`src/rtl/vga_pattern_sequencer_if.sv`:
```
// Host-side bundle for the VGA pattern sequencer: pause/step handshake plus
// the timing, sync and colour outputs of the pixel domain.
interface vga_pattern_sequencer_if;
    logic        pause;
    logic        step_req;
    logic        step_ack;
    logic [15:0] H_counter;
    logic [15:0] V_counter;
    logic        Hsync;
    logic        Vsync;
    logic        Red;
    logic        Green;
    logic        Blue;
    logic        frame_start;
    logic [2:0]  color_idx;

    modport master (
        output pause, step_req,
        input  step_ack, H_counter, V_counter, Hsync, Vsync,
               Red, Green, Blue, frame_start, color_idx
    );

    modport slave (
        input  pause, step_req,
        output step_ack, H_counter, V_counter, Hsync, Vsync,
               Red, Green, Blue, frame_start, color_idx
    );
endinterface

```
`src/rtl/vga_pattern_sequencer.sv`:
```
// 640x480@60 VGA timing generator with an 8-colour test pattern that only
// changes colour on frame boundaries; dwell, pause and manual step control.
module vga_pattern_sequencer #(
    parameter int H_TOTAL         = 800,
    parameter int V_TOTAL         = 525,
    parameter int FRAMES_PER_STEP = 60,
    parameter int H_SYNC_LEN      = 96,
    parameter int H_ACT_START     = 144,
    parameter int H_ACT_END       = 784,
    parameter int V_SYNC_LEN      = 2,
    parameter int V_ACT_START     = 35,
    parameter int V_ACT_END       = 515
) (
    input  logic                    clk_25MHz,
    input  logic                    rst_n,
    vga_pattern_sequencer_if.slave  bus
);

    typedef enum logic [2:0] {
        ST_WHITE   = 3'd0,
        ST_RED     = 3'd1,
        ST_YELLOW  = 3'd2,
        ST_GREEN   = 3'd3,
        ST_CYAN    = 3'd4,
        ST_BLUE    = 3'd5,
        ST_MAGENTA = 3'd6,
        ST_BLACK   = 3'd7
    } state_t;

    localparam int DWELL_W = (FRAMES_PER_STEP > 1) ? $clog2(FRAMES_PER_STEP) : 1;

    logic [15:0]        h_q, v_q;
    logic               h_last, v_last, boundary, active;
    state_t             state_q, state_d;
    logic [DWELL_W-1:0] dwell_q, dwell_d;
    logic               pending_q, pending_d;
    logic               take_step, advance;
    logic [2:0]         color_q, color_d, rgb_q;
    logic               hsync_q, vsync_q, frame_start_q;

    // Colour word: bit 0 red, bit 1 green, bit 2 blue.
    function automatic logic [2:0] color_of(state_t s);
        case (s)
            ST_WHITE:   return 3'b111;
            ST_RED:     return 3'b001;
            ST_YELLOW:  return 3'b011;
            ST_GREEN:   return 3'b010;
            ST_CYAN:    return 3'b110;
            ST_BLUE:    return 3'b100;
            ST_MAGENTA: return 3'b101;
            ST_BLACK:   return 3'b000;
            default:    return 3'b000;
        endcase
    endfunction

    assign h_last   = (h_q == 16'(H_TOTAL - 1));
    assign v_last   = (v_q == 16'(V_TOTAL - 1));
    assign boundary = h_last && v_last;
    assign active   = (h_q >= 16'(H_ACT_START)) && (h_q < 16'(H_ACT_END)) &&
                      (v_q >= 16'(V_ACT_START)) && (v_q < 16'(V_ACT_END));

    always_comb begin
        // NOTE: every combinational output gets a default first so no path leaves it unassigned (no latch).
        state_d   = state_q;
        dwell_d   = dwell_q;
        pending_d = pending_q | bus.step_req;
        take_step = 1'b0;
        advance   = 1'b0;

        if (boundary) begin
            if (pending_q) begin
                // A pending request wins over pause and merges with dwell expiry.
                take_step = 1'b1;
                advance   = 1'b1;
                dwell_d   = '0;
                pending_d = bus.step_req;
            end else if (!bus.pause) begin
                if (dwell_q == DWELL_W'(FRAMES_PER_STEP - 1)) begin
                    advance = 1'b1;
                    dwell_d = '0;
                end else begin
                    dwell_d = dwell_q + DWELL_W'(1);
                end
            end
        end

        if (advance) state_d = state_t'(state_q + 3'd1);
        color_d = color_of(state_d);
    end

    always_ff @(posedge clk_25MHz) begin
        // NOTE: reset is sampled on the clock edge only; registers use non-blocking assignment.
        if (!rst_n) begin
            h_q           <= '0;
            v_q           <= '0;
            state_q       <= ST_WHITE;
            dwell_q       <= '0;
            pending_q     <= 1'b0;
            color_q       <= 3'b111;
            rgb_q         <= 3'b000;
            hsync_q       <= 1'b0;
            vsync_q       <= 1'b0;
            frame_start_q <= 1'b0;
        end else begin
            h_q <= h_last ? '0 : h_q + 16'd1;
            if (h_last) v_q <= v_last ? '0 : v_q + 16'd1;

            hsync_q       <= (h_q < 16'(H_SYNC_LEN));
            vsync_q       <= (v_q < 16'(V_SYNC_LEN));
            frame_start_q <= (h_q == 16'd0) && (v_q == 16'd0);
            rgb_q         <= active ? color_q : 3'b000;

            state_q   <= state_d;
            dwell_q   <= dwell_d;
            pending_q <= pending_d;
            color_q   <= color_d;
        end
    end

    assign bus.H_counter   = h_q;
    assign bus.V_counter   = v_q;
    assign bus.Hsync       = hsync_q;
    assign bus.Vsync       = vsync_q;
    assign bus.Red         = rgb_q[0];
    assign bus.Green       = rgb_q[1];
    assign bus.Blue        = rgb_q[2];
    assign bus.frame_start = frame_start_q;
    assign bus.color_idx   = state_q;
    assign bus.step_ack    = take_step;

endmodule

```
`src/flat_wrapper.sv`:
```
// flat-port wrapper written by rule: the top's interface ports become plain ports
module vga_pattern_sequencer_flat 
#(
    parameter int H_TOTAL         = 800,
    parameter int V_TOTAL         = 525,
    parameter int FRAMES_PER_STEP = 60,
    parameter int H_SYNC_LEN      = 96,
    parameter int H_ACT_START     = 144,
    parameter int H_ACT_END       = 784,
    parameter int V_SYNC_LEN      = 2,
    parameter int V_ACT_START     = 35,
    parameter int V_ACT_END       = 515
)
  (clk_25MHz, rst_n, bus_pause, bus_step_req, bus_step_ack, bus_H_counter, bus_V_counter, bus_Hsync, bus_Vsync, bus_Red, bus_Green, bus_Blue, bus_frame_start, bus_color_idx);
  vga_pattern_sequencer_if bus_i ();
  input  logic clk_25MHz;
  input  logic rst_n;
  input wire logic [$bits(bus_i.pause)-1:0] bus_pause;
  input wire logic [$bits(bus_i.step_req)-1:0] bus_step_req;
  output wire logic [$bits(bus_i.step_ack)-1:0] bus_step_ack;
  output wire logic [$bits(bus_i.H_counter)-1:0] bus_H_counter;
  output wire logic [$bits(bus_i.V_counter)-1:0] bus_V_counter;
  output wire logic [$bits(bus_i.Hsync)-1:0] bus_Hsync;
  output wire logic [$bits(bus_i.Vsync)-1:0] bus_Vsync;
  output wire logic [$bits(bus_i.Red)-1:0] bus_Red;
  output wire logic [$bits(bus_i.Green)-1:0] bus_Green;
  output wire logic [$bits(bus_i.Blue)-1:0] bus_Blue;
  output wire logic [$bits(bus_i.frame_start)-1:0] bus_frame_start;
  output wire logic [$bits(bus_i.color_idx)-1:0] bus_color_idx;
  assign bus_i.pause = bus_pause;
  assign bus_i.step_req = bus_step_req;
  assign bus_step_ack = bus_i.step_ack;
  assign bus_H_counter = bus_i.H_counter;
  assign bus_V_counter = bus_i.V_counter;
  assign bus_Hsync = bus_i.Hsync;
  assign bus_Vsync = bus_i.Vsync;
  assign bus_Red = bus_i.Red;
  assign bus_Green = bus_i.Green;
  assign bus_Blue = bus_i.Blue;
  assign bus_frame_start = bus_i.frame_start;
  assign bus_color_idx = bus_i.color_idx;
  vga_pattern_sequencer #(.H_TOTAL(H_TOTAL), .V_TOTAL(V_TOTAL), .FRAMES_PER_STEP(FRAMES_PER_STEP), .H_SYNC_LEN(H_SYNC_LEN), .H_ACT_START(H_ACT_START), .H_ACT_END(H_ACT_END), .V_SYNC_LEN(V_SYNC_LEN), .V_ACT_START(V_ACT_START), .V_ACT_END(V_ACT_END)) u_core (.clk_25MHz(clk_25MHz), .rst_n(rst_n), .bus(bus_i));
endmodule
```
`config.mk`:
```
export PLATFORM = asap7
export DESIGN_NAME = vga_pattern_sequencer_flat
export DESIGN_NICKNAME = d
export VERILOG_FILES = /design/src/rtl/vga_pattern_sequencer_if.sv /design/src/rtl/vga_pattern_sequencer.sv /design/src/flat_wrapper.sv
export SDC_FILE = /design/constraint.sdc
export NUM_CORES = 1
export LEC_CHECK = 0
export ABC_AREA = 1
export BUFFER_PORTS_ARGS = -buffer_cell BUFx2_ASAP7_75t_R
export CORE_ASPECT_RATIO = 1.75
export CORE_UTILIZATION = 25
export CORNER = BC
export CTS_BUF_LIST = BUFx8_ASAP7_75t_R
export CTS_CLUSTER_SIZE = 12
export DETAILED_ROUTE_END_ITERATION = 8
export SYNTH_ARGS = -nofsm -noshare
export SYNTH_HDL_FRONTEND = slang
export SYNTH_SLANG_ARGS = --single-unit
export TNS_END_PERCENT = 100
```
`constraint.sdc`:
```
# times in ps, capacitances in fF
create_clock -name clk_25MHz -period 320 [get_ports clk_25MHz]
set_input_delay 64 -clock clk_25MHz [delete_from_list [all_inputs] [get_ports clk_25MHz]]
set_output_delay 64 -clock clk_25MHz [all_outputs]
set_load 1 [all_outputs]
```
==> impl_metrics.json, run 1 <==
{
  "totalWireLength_um": 860,
  "synth-simple-area-share_pct": 41.0,
  "cts_resized": 0,
  "worstPathRequired_ps": 256,
  "final-max-slew-violation-count": 0,
  "netlist_area_um2": 45.8,
  "cts_tree": "built",
  "core.rowCount": 66,
  "nets": 428,
  "crit_fanout": 6,
  "viasPerCell": 5.31,
  "clkLatencyLatePin_ps": 40,
  "start_kind": "flop",
  "fin_area_um2": 52.9,
  "synth-compound-area-share_pct": 12.7,
  "grt_pass1_vias": 3017,
  "num_io_pins": 46,
  "status": "complete, no violations",
  "grt_usage_pct": 4.51,
  "finalCritPeriodShare_pct": 87.8,
  "die_area_um2": 244,
  "wl_m3_um": 478,
  "synth_top_area_cell": "DFFHQNx1",
  "cts_root_buf": "BUFx8",
  "final_core_util_pct": 29.1,
  "fin_ws_ps": 39.1,
  "initial_utilization_pct": 25.2,
  "die_width_um": 12.2,
  "fp.dieH_um": 19.9,
  "core_area_um2": 182,
  "first_pass_iters": 2,
  "reg2reg_from": "u_core.bus.H_counter[9]$_SDFF_PP0_",
  "power.density_nw_per_um2": 8360,
  "clock_skew_ps": 4.09,
  "synthXorXnorAreaFrac_pct": 2.80,
  "cts_buffers": 5,
  "route.detailed.drc": 0,
  "post_cts.repair.setup_buffers": 0,
  "synth-seq-cells": 51,
  "yosys.area_share.adder_pct": 0,
  "r2r_setup_slack_ps": 72,
  "ys_dominant_reg_cell": "DFFHQNx1",
  "synth_comb_area_leader": "simple AND/OR/NAND/NOR gates",
  "min_period_ps": 281,
  "ctsHoldBuffers": 0,
  "synthArstFlopShare_pct": 0,
  "grt_pass1_wl_um": 1420,
  "seq_area_frac_synth_pct": 32.5,
  "hold_viol_final": 0,
  "synth_top_area_share_pct": 32.5,
  "finalPower_uw": 442,
  "maxCapViolations": 0,
  "setup_viol": 0,
  "htreeDepth": 2,
  "drive_gt1_share_pct": 28.7,
  "fmax_ghz": 3.56,
  "first_iter_violations": 65,
  "place_area_um2": 51.7,
  "worstSetupStartpoint": "u_core.bus.H_counter[9]$_SDFF_PP0_",
  "dp_hpwl_um": 709,
  "antenna_cells": 0,
  "ys_top_cells_by_count": "INVx1, DFFHQNx1, NAND2x1, NOR2x1, AND3x1",
  "worstPathArrival_ps": 217,
  "multiInputGateArea_um2": 25.9,
  "tns_ps": 0,
  "grt_overflow": 0,
  "portBuffers": 45,
  "syn_nets": 387,
  "critPathMaxStageDelay_ps": 58,
  "hp-class": "reg2reg",
  "rsz0062_at_grt": "no",
  "fillers": 884,
  "synth_warnings": 1,
  "cp_cell_sequence": "NOR2x2, NAND2x2, INVx3, NAND2x2, NOR2x2, NAND2x1, NOR2x1, BUFx2",
  "p_leak_nw": 31.4,
  "synthToLayoutAreaGrowth_pct": 15.4,
  "worst_slew_pin_slew_ps": 79.8,
  "pre_cts_slack_ps": 70.5,
  "regArea_um2": 14.9,
  "syn_area_per_cell_um2": 0.120,
  "crit_slowest_cell": "DFFHQNx1",
  "synth_cell_types": 33,
  "peakVddDrop_uv": 2690,
  "route.m4.wl_um": 48,
  "min_from": "u_core.color_q[0]$_SDFF_PN1_",
  "finalWeightedCongestion": 0.520,
  "clock-sinks": 51,
  "end_kind": "output pin",
  "detail-route-antenna-nets": 0,
  "vias": 2955,
  "cts_max_path_buffers": 2,
  "routedLengthm2_um": 312,
  "synth.most_common_cell": "INVx1",
  "crit_type": "reg2out",
  "routedWlPerCell_um": 1.54,
  "grt_start_max_net_pins": 20,
  "syn-instance-count": 383,
  "clk_pin_slew_ps": 16,
  "relSlewSlack_pct": 75.1,
  "synth_area_leaders": "DFFHQNx1, NAND2x1, NOR2x1"
}
## logic make-up (layout without fill, tap and decap cells)
family          count (synthesis)  after routing
compound gates                 53             53
xor+xnor                        8              8
buf+inv                        90            132
flops                          51             51
simple gates                  181            181
## registers in the layout, indices dropped and copies added, names as in the netlist
name and flops:
u_core.bus.Hsync 1, u_core.pending_q 1, u_core.bus.color_idx 3, u_core.bus.V_counter 16, u_core.rgb_q 3, u_core.color_q 3
u_core.dwell_q 6, u_core.bus.frame_start 1, u_core.bus.Vsync 1, u_core.bus.H_counter 16
## worst max-delay path: cells and delay by family (launching register included)
| family | cells | cell delay [ps] |
|---|---|---|
| buffers and inverters | 2 | 23 |
| AND/OR/NAND/NOR | 6 | 93 |
| flip-flops | 1 | 58 |
## metal layers
metal / track usage [%] / up-vias / part of all wire [%]
M1: - / 1273 / -
M2: 8.61 / 1556 / 36
M3: 10.6 / 98 / 56
M4: 1.28 / 28 / 5.6
M5: 1.13 / 0 / 2.4
M6: 0 / 0 / 0
M7: 0 / - / 0
## final cells by class
| cell class | count | share of cell area (%) |
|---|---|---|
| Inverter | 77 | 6.86 |
| Clock buffer | 5 | 1.65 |
| Tap cell | 132 | 7.28 |
| Sequential cell | 51 | 28.1 |
| Clock inverter | 3 | 0.634 |
| Timing Repair Buffer | 47 | 6.53 |
| Multi-Input combinational cell | 242 | 48.9 |
## stage by stage
stage	hold WS, ps	std cells
2_1_floorplan	37.0	383
5_1_grt	37.8	557
3_3_place_gp	37.6	549
4_1_cts	37.7	557
6_report	37.7	557
3_5_place_dp	37.8	549
## where the power goes
part	internal, mW	switching [mW]
clock network	0.0796	0.0951
logic	0.00912	0.0135
registers	0.242	0.00298
## layout by cell type, fill, tap and decap left out, types with 3 or more instances in the layout
master and n:
AND2x2 11, AND3x1 27, AND4x1 5, AO21x1 14
AOI21x1 14, BUFx2 45, BUFx8 5, DFFHQNx1 51
INVx1 65, INVx2 7, INVx3 4, NAND2x1 47
NAND2x2 11, NAND3x1 7, NOR2x1 39, NOR2x2 11
NOR3x1 10, OA211x2 3, OA21x2 7, OAI21x1 12
OR4x1 5, XOR2x2 8
## path summary, 6_finish.rpt
check,end,cells after the start
worst max-delay path,bus_step_ack,8
worst min register to register,u_core.rgb_q[0]$_SDFF_PN0_,1
worst min-delay path,u_core.rgb_q[0]$_SDFF_PN0_,1
worst max register to register,u_core.color_q[0]$_SDFF_PN1_,13
No activity file was read; power rests on OpenSTA's default activity.
==> run 2, diff against run 1 <==
==> constraint.sdc (replaced) <==
# times in ps, capacitances in fF
create_clock -name clk_25MHz -period 262 [get_ports clk_25MHz]
set_input_delay 52.4 -clock clk_25MHz [delete_from_list [all_inputs] [get_ports clk_25MHz]]
set_output_delay 52.4 -clock clk_25MHz [all_outputs]
set_load 2 [all_outputs]
==> run 2 against run 1 <==
  * Clock-buffer cell count up 1
  * Clock skew shrank 1.1 ps
  * Global-route usage is 0.062 points higher
  * Combinational power grew 41%
  * Sequential share of layout area shrank 0.40 points
  * Sequential power grew 22%
  * Total power is 22% higher
  * Clock power up 19%
  * Critical path type unchanged
==> impl_metrics.json, run 2 (synthesis results as in run 1) <==
{
  "final_cell_mix": "INVx1, NAND2x1, BUFx2, DFFHQNx1, NOR2x1",
  "routedWlPerCell_um": 1.56,
  "drive_gt1_share_pct": 32.1,
  "crit_fanout": 6,
  "grt_overflow": 0,
  "min_period_ps": 249,
  "start_kind": "flop",
  "crit_type": "reg2out",
  "vias": 3042,
  "cp_top_family": "simple AND/OR/NAND/NOR gates",
  "core.rowCount": 66,
  "min_path_cells": 2,
  "setup_viol": 0,
  "ctsHoldBuffers": 0,
  "crit_slowest_cell": "DFFHQNx2",
  "nets": 439,
  "min_from": "bus_step_req",
  "hp-class": "in2reg",
  "relSlewSlack_pct": 79.7,
  "hold_end": "u_core.pending_q$_SDFF_PN0_",
  "synthToLayoutAreaGrowth_pct": 17.8,
  "critPathMaxStageDelay_ps": 56,
  "clkLatencyLatePin_ps": 39,
  "worstPathRequired_ps": 210,
  "tns_ps": 0,
  "reg2regPathDepth": 11,
  "p_leak_nw": 33.2,
  "grt_pass1_vias": 3110,
  "cts_max_path_buffers": 2,
  "gr-max-usage-layer": "M3",
  "cts_root_buf": "BUFx8",
  "power.density_nw_per_um2": 9990,
  "clock_skew_ps": 2.95,
  "htreeDepth": 2,
  "fin_ws_ps": 12.9,
  "final_cells": 568,
  "fp.dieH_um": 19.9,
  "r2r_end": "u_core.bus.V_counter[11]$_SDFFE_PN0P_",
  "mostFrequentLayoutCell": "INVx1",
  "initial_utilization_pct": 25.2,
  "grt_pass1_wl_um": 1430,
  "route.detailed.drc": 0,
  "reg2reg_from": "u_core.bus.H_counter[11]$_SDFF_PP0_",
  "peakVddDrop_uv": 3760,
  "worstPathArrival_ps": 197,
  "dp_hpwl_um": 732,
  "detail-route-antenna-nets": 0,
  "cp_cell_sequence": "INVx3, NAND2x2, NOR2x1, AND4x1, NAND2x2, NOR2x1, BUFx2",
  "grt_start_max_net_pins": 20,
  "maxCapViolations": 0,
  "cts_tree": "built",
  "grtUsagem4_pct": 1.38,
  "core_area_um2": 182,
  "portBuffers": 45,
  "finalPower_uw": 539,
  "fmax_ghz": 4.01,
  "viasPerCell": 5.36,
  "critPathBufInv": 2,
  "first_pass_iters": 3,
  "use_m3_pct": 10.9,
  "final-max-slew-violation-count": 0,
  "grt_usage_pct": 4.58,
  "r2r_setup_slack_ps": 29,
  "grt_use_m2_pct": 8.36,
  "first_iter_violations": 42,
  "status": "complete, no violations",
  "cts_buffers": 5,
  "pre_cts_slack_ps": 34.1,
  "die_width_um": 12.2,
  "clock-sinks": 51,
  "antenna_cells": 0,
  "finalWeightedCongestion": 0.502,
  "end_kind": "output pin",
  "hold_viol_final": 0,
  "worst_slew_pin_slew_ps": 64.9,
  "dp_cells": 555,
  "finalCritPeriodShare_pct": 95.1,
  "totalWireLength_um": 888,
  "num_io_pins": 46,
  "die_area_um2": 244,
  "clk_pin_slew_ps": 15,
  "rsz0062_at_grt": "no"
}
## run 2: stage by stage
stage	util [%]	hold slack (ps)	area, um2
2_1_floorplan	-	37.0	45.8
3_3_place_gp	28.7	37.4	52.2
3_5_place_dp	28.7	37.8	52.2
4_1_cts	29.5	27.8	53.7
5_1_grt	29.7	27.7	54.0
6_report	29.7	27.8	54.0
## run 2: repair_timing
action	in CTS	in global routing
resized for setup	4	3
setup buffers	2	3
endpoints found under the setup margin	1	1
## run 2: routing by layer
metal  vias to the layer above  wire length (um)  share of wire [%]
M1                        1295                 -                  -
M2                        1624               315                 35
M3                          97               499                 56
M4                          26                49                5.5
M5                           0                23                2.6
M6                           0                 0                  0
M7                           -                 0                  0
## run 2: how the worst max path moves through the flow
stage / from / endpoint / slack [ps] / cells after the start
after global routing: u_core.bus.V_counter[9]$_SDFFE_PN0P_ / bus_step_ack / 3 / 7
after detailed placement: u_core.bus.H_counter[0]$_SDFF_PP0_ / u_core.bus.V_counter[14]$_SDFFE_PN0P_ / 34 / 10
after CTS: u_core.bus.H_counter[11]$_SDFF_PP0_ / bus_step_ack / 5 / 8
after floorplan: u_core.bus.H_counter[0]$_SDFF_PP0_ / bus_step_ack / 47 / 8
final: u_core.bus.V_counter[9]$_SDFFE_PN0P_ / bus_step_ack / 13 / 7
after global placement: u_core.bus.H_counter[0]$_SDFF_PP0_ / u_core.bus.V_counter[14]$_SDFFE_PN0P_ / 37 / 10
## run 2: where the power goes
part | switching (mW) | total [mW] | internal, mW | leakage [nW]
Clock | 0.101 | 0.209 | 0.107 | 0.995
Sequential | 0.00241 | 0.298 | 0.296 | 8.50
Combinational | 0.0192 | 0.0319 | 0.0127 | 23.7
Total | 0.123 | 0.539 | 0.416 | 33.2
## run 2: final cells by class
cell class                      count  area, um2
Fill cell                         870        128
Multi-Input combinational cell    242       25.9
Sequential cell                    51       15.0
Timing Repair Buffer               58       4.42
Tap cell                          132       3.85
Inverter                           77       3.63
Clock buffer                        6       1.05
Clock inverter                      2      0.131
==> run 3, diff against run 2 <==
- ABC_AREA: 1 -> 0
==> run 3 against run 2 <==
  * Wire length up 1.8%
  * Critical path depth is 2 lower
  * Utilization rose by 1.4 points
  * Largest power group unchanged
==> impl_metrics.json, run 3 <==
{
  "peakVddDrop_uv": 3110,
  "viasPerCell": 6.05,
  "pre_cts_slack_ps": 22.3,
  "cts_max_path_buffers": 2,
  "finalCritPeriodShare_pct": 97.3,
  "final-max-slew-violation-count": 0,
  "regArea_um2": 14.9,
  "p_leak_nw": 30.3,
  "route.m4.wl_um": 47,
  "syn_area_per_cell_um2": 0.124,
  "worstPathRequired_ps": 210,
  "setup_viol": 0,
  "nets": 378,
  "clk_pin_slew_ps": 14,
  "hold_end": "u_core.pending_q$_SDFF_PN0_",
  "status": "complete, no violations",
  "clock-sinks": 51,
  "htreeDepth": 2,
  "multiInputGateArea_um2": 21.2,
  "r2r_setup_slack_ps": 24,
  "core.rowCount": 61,
  "cts_root_buf": "BUFx8",
  "portBuffers": 45,
  "cts_buffers": 5,
  "cts_tree": "built",
  "synth.most_common_cell": "INVx1",
  "worst_slew_pin_slew_ps": 64.3,
  "netlist_area_um2": 39.2,
  "min_from": "bus_step_req",
  "reg2reg_from": "u_core.bus.H_counter[2]$_SDFF_PP0_",
  "synth_area_leaders": "DFFHQNx1, AND3x1, INVx1",
  "end_kind": "output pin",
  "hp-class": "in2reg",
  "maxCapViolations": 0,
  "antenna_cells": 0,
  "mostFrequentLayoutCell": "INVx1",
  "die_width_um": 11.5,
  "syn_nets": 321,
  "min_period_ps": 255,
  "clock_skew_ps": 2.98,
  "power.density_nw_per_um2": 10700,
  "core_area_um2": 155,
  "fp.dieH_um": 18.6,
  "fillers": 782,
  "detail-route-antenna-nets": 0,
  "synthToLayoutAreaGrowth_pct": 22.7,
  "vias": 3007,
  "crit_slowest_cell": "DFFHQNx1",
  "synth-seq-cells": 51,
  "first_iter_violations": 57,
  "route.detailed.drc": 0,
  "num_io_pins": 46,
  "grt_overflow": 0,
  "synthArstFlopShare_pct": 0,
  "ys_dominant_reg_cell": "DFFHQNx1",
  "seq_area_frac_synth_pct": 37.9,
  "tns_ps": 0,
  "cp_cell_sequence": "AND4x1, AND5x2, AND2x2, AND3x1, BUFx2",
  "final_cell_mix": "INVx1, DFFHQNx1, BUFx2, AND3x1, OR3x1",
  "grt_start_max_net_pins": 30,
  "min_path_cells": 2,
  "r2r_end": "u_core.bus.V_counter[11]$_SDFFE_PN0P_",
  "hold_viol_final": 0,
  "routedLengthm2_um": 295,
  "drive_gt1_share_pct": 33.6,
  "final_core_util_pct": 31.1,
  "dp_hpwl_um": 713,
  "synth_top_area_share_pct": 37.9,
  "syn-instance-count": 317,
  "worstPathArrival_ps": 203,
  "crit_type": "reg2out",
  "finalPower_uw": 517,
  "wl_m3_um": 517,
  "relSlewSlack_pct": 79.9,
  "clkLatencyLatePin_ps": 38,
  "crit_fanout": 5,
  "fin_ws_ps": 7.07,
  "synth_warnings": 1,
  "start_kind": "flop",
  "first_pass_iters": 4,
  "rsz0062_at_grt": "no",
  "initial_utilization_pct": 25.3,
  "totalWireLength_um": 904,
  "finalWeightedCongestion": 0.558,
  "grt_pass1_vias": 2894,
  "fmax_ghz": 3.92,
  "die_area_um2": 213,
  "final_cells": 497,
  "grt_usage_pct": 5.17,
  "ys_top_cells_by_count": "INVx1, DFFHQNx1, AND3x1, OR3x1",
  "dp_cells": 484,
  "reg2regPathDepth": 5,
  "synth_cell_types": 29,
  "routedWlPerCell_um": 1.82,
  "synth_top_area_cell": "DFFHQNx1",
  "grt_pass1_wl_um": 1400,
  "critPathMaxStageDelay_ps": 44
}
[run 3: cell type report]
type | instances | area share, %
multi-input cells | 199 | 44.2
flip-flops and latches | 51 | 31.0
repair buffers | 65 | 10.6
clock buffers | 5 | 1.82
inverters | 52 | 4.73
clock inverters | 3 | 0.303
well taps | 122 | 7.40
[run 3: metrics by stage]
step	hold WS (ps)	cell area, um2
after floorplan	32.7	39.2
after global placement	33.1	46.2
after detailed placement	33.0	46.2
after CTS	29.2	47.5
after global routing	28.2	48.1
final	29.7	48.1
[run 3: routing by layer]
layer	vias to the layer above	part of all wire [%]	GRT usage (%)
M4	41	5.2	1.35
M5	0	4.9	2.26
M7	-	0	0
M3	139	57	12.6
M2	1608	33	8.61
M6	0	0	0
M1	1219	-	-
[run 3: worst max path at each step]
stage	slack, ps	startpoint	to
6_report	7	u_core.bus.V_counter[10]$_SDFFE_PN0P_	bus_step_ack
5_1_grt	0.6	u_core.bus.V_counter[10]$_SDFFE_PN0P_	bus_step_ack
2_1_floorplan	32	u_core.bus.H_counter[1]$_SDFF_PP0_	u_core.bus.H_counter[15]$_SDFF_PP0_
4_1_cts	0.6	u_core.bus.H_counter[1]$_SDFF_PP0_	bus_step_ack
3_5_place_dp	22	u_core.bus.H_counter[3]$_SDFF_PP0_	u_core.bus.V_counter[11]$_SDFFE_PN0P_
3_3_place_gp	25	u_core.bus.H_counter[3]$_SDFF_PP0_	u_core.bus.V_counter[11]$_SDFFE_PN0P_
[run 3: power by group]
| group | internal, mW | switching (mW) | total (mW) |
|---|---|---|---|
| sequential | 0.296 | 0.00363 | 0.300 |
| combinational | 0.0140 | 0.0151 | 0.0291 |
| clock | 0.0899 | 0.0980 | 0.188 |
[run 3: critical path: cells and delay by family (launching register included)]
kind	cells	cell delay (ps)
simple gates	4	104
buf+inv	1	15
flops	1	44
[run 3: what timing repair did]
item,CTS,global route
gates resized for setup,5,2
hold buffers,0,0
setup buffers,2,3
pin swaps,0,1
endpoints found under the setup margin,1,1
hold endpoints to repair,0,0
[run 3: kinds of logic after synthesis]
logic type	share of synthesized area [%]
AOI/OAI and AO/OA	14.7
xor gates and xnor gates	2.86
buffers and inverters	8.96
DFF	37.9
and+or+nand+nor	35.6
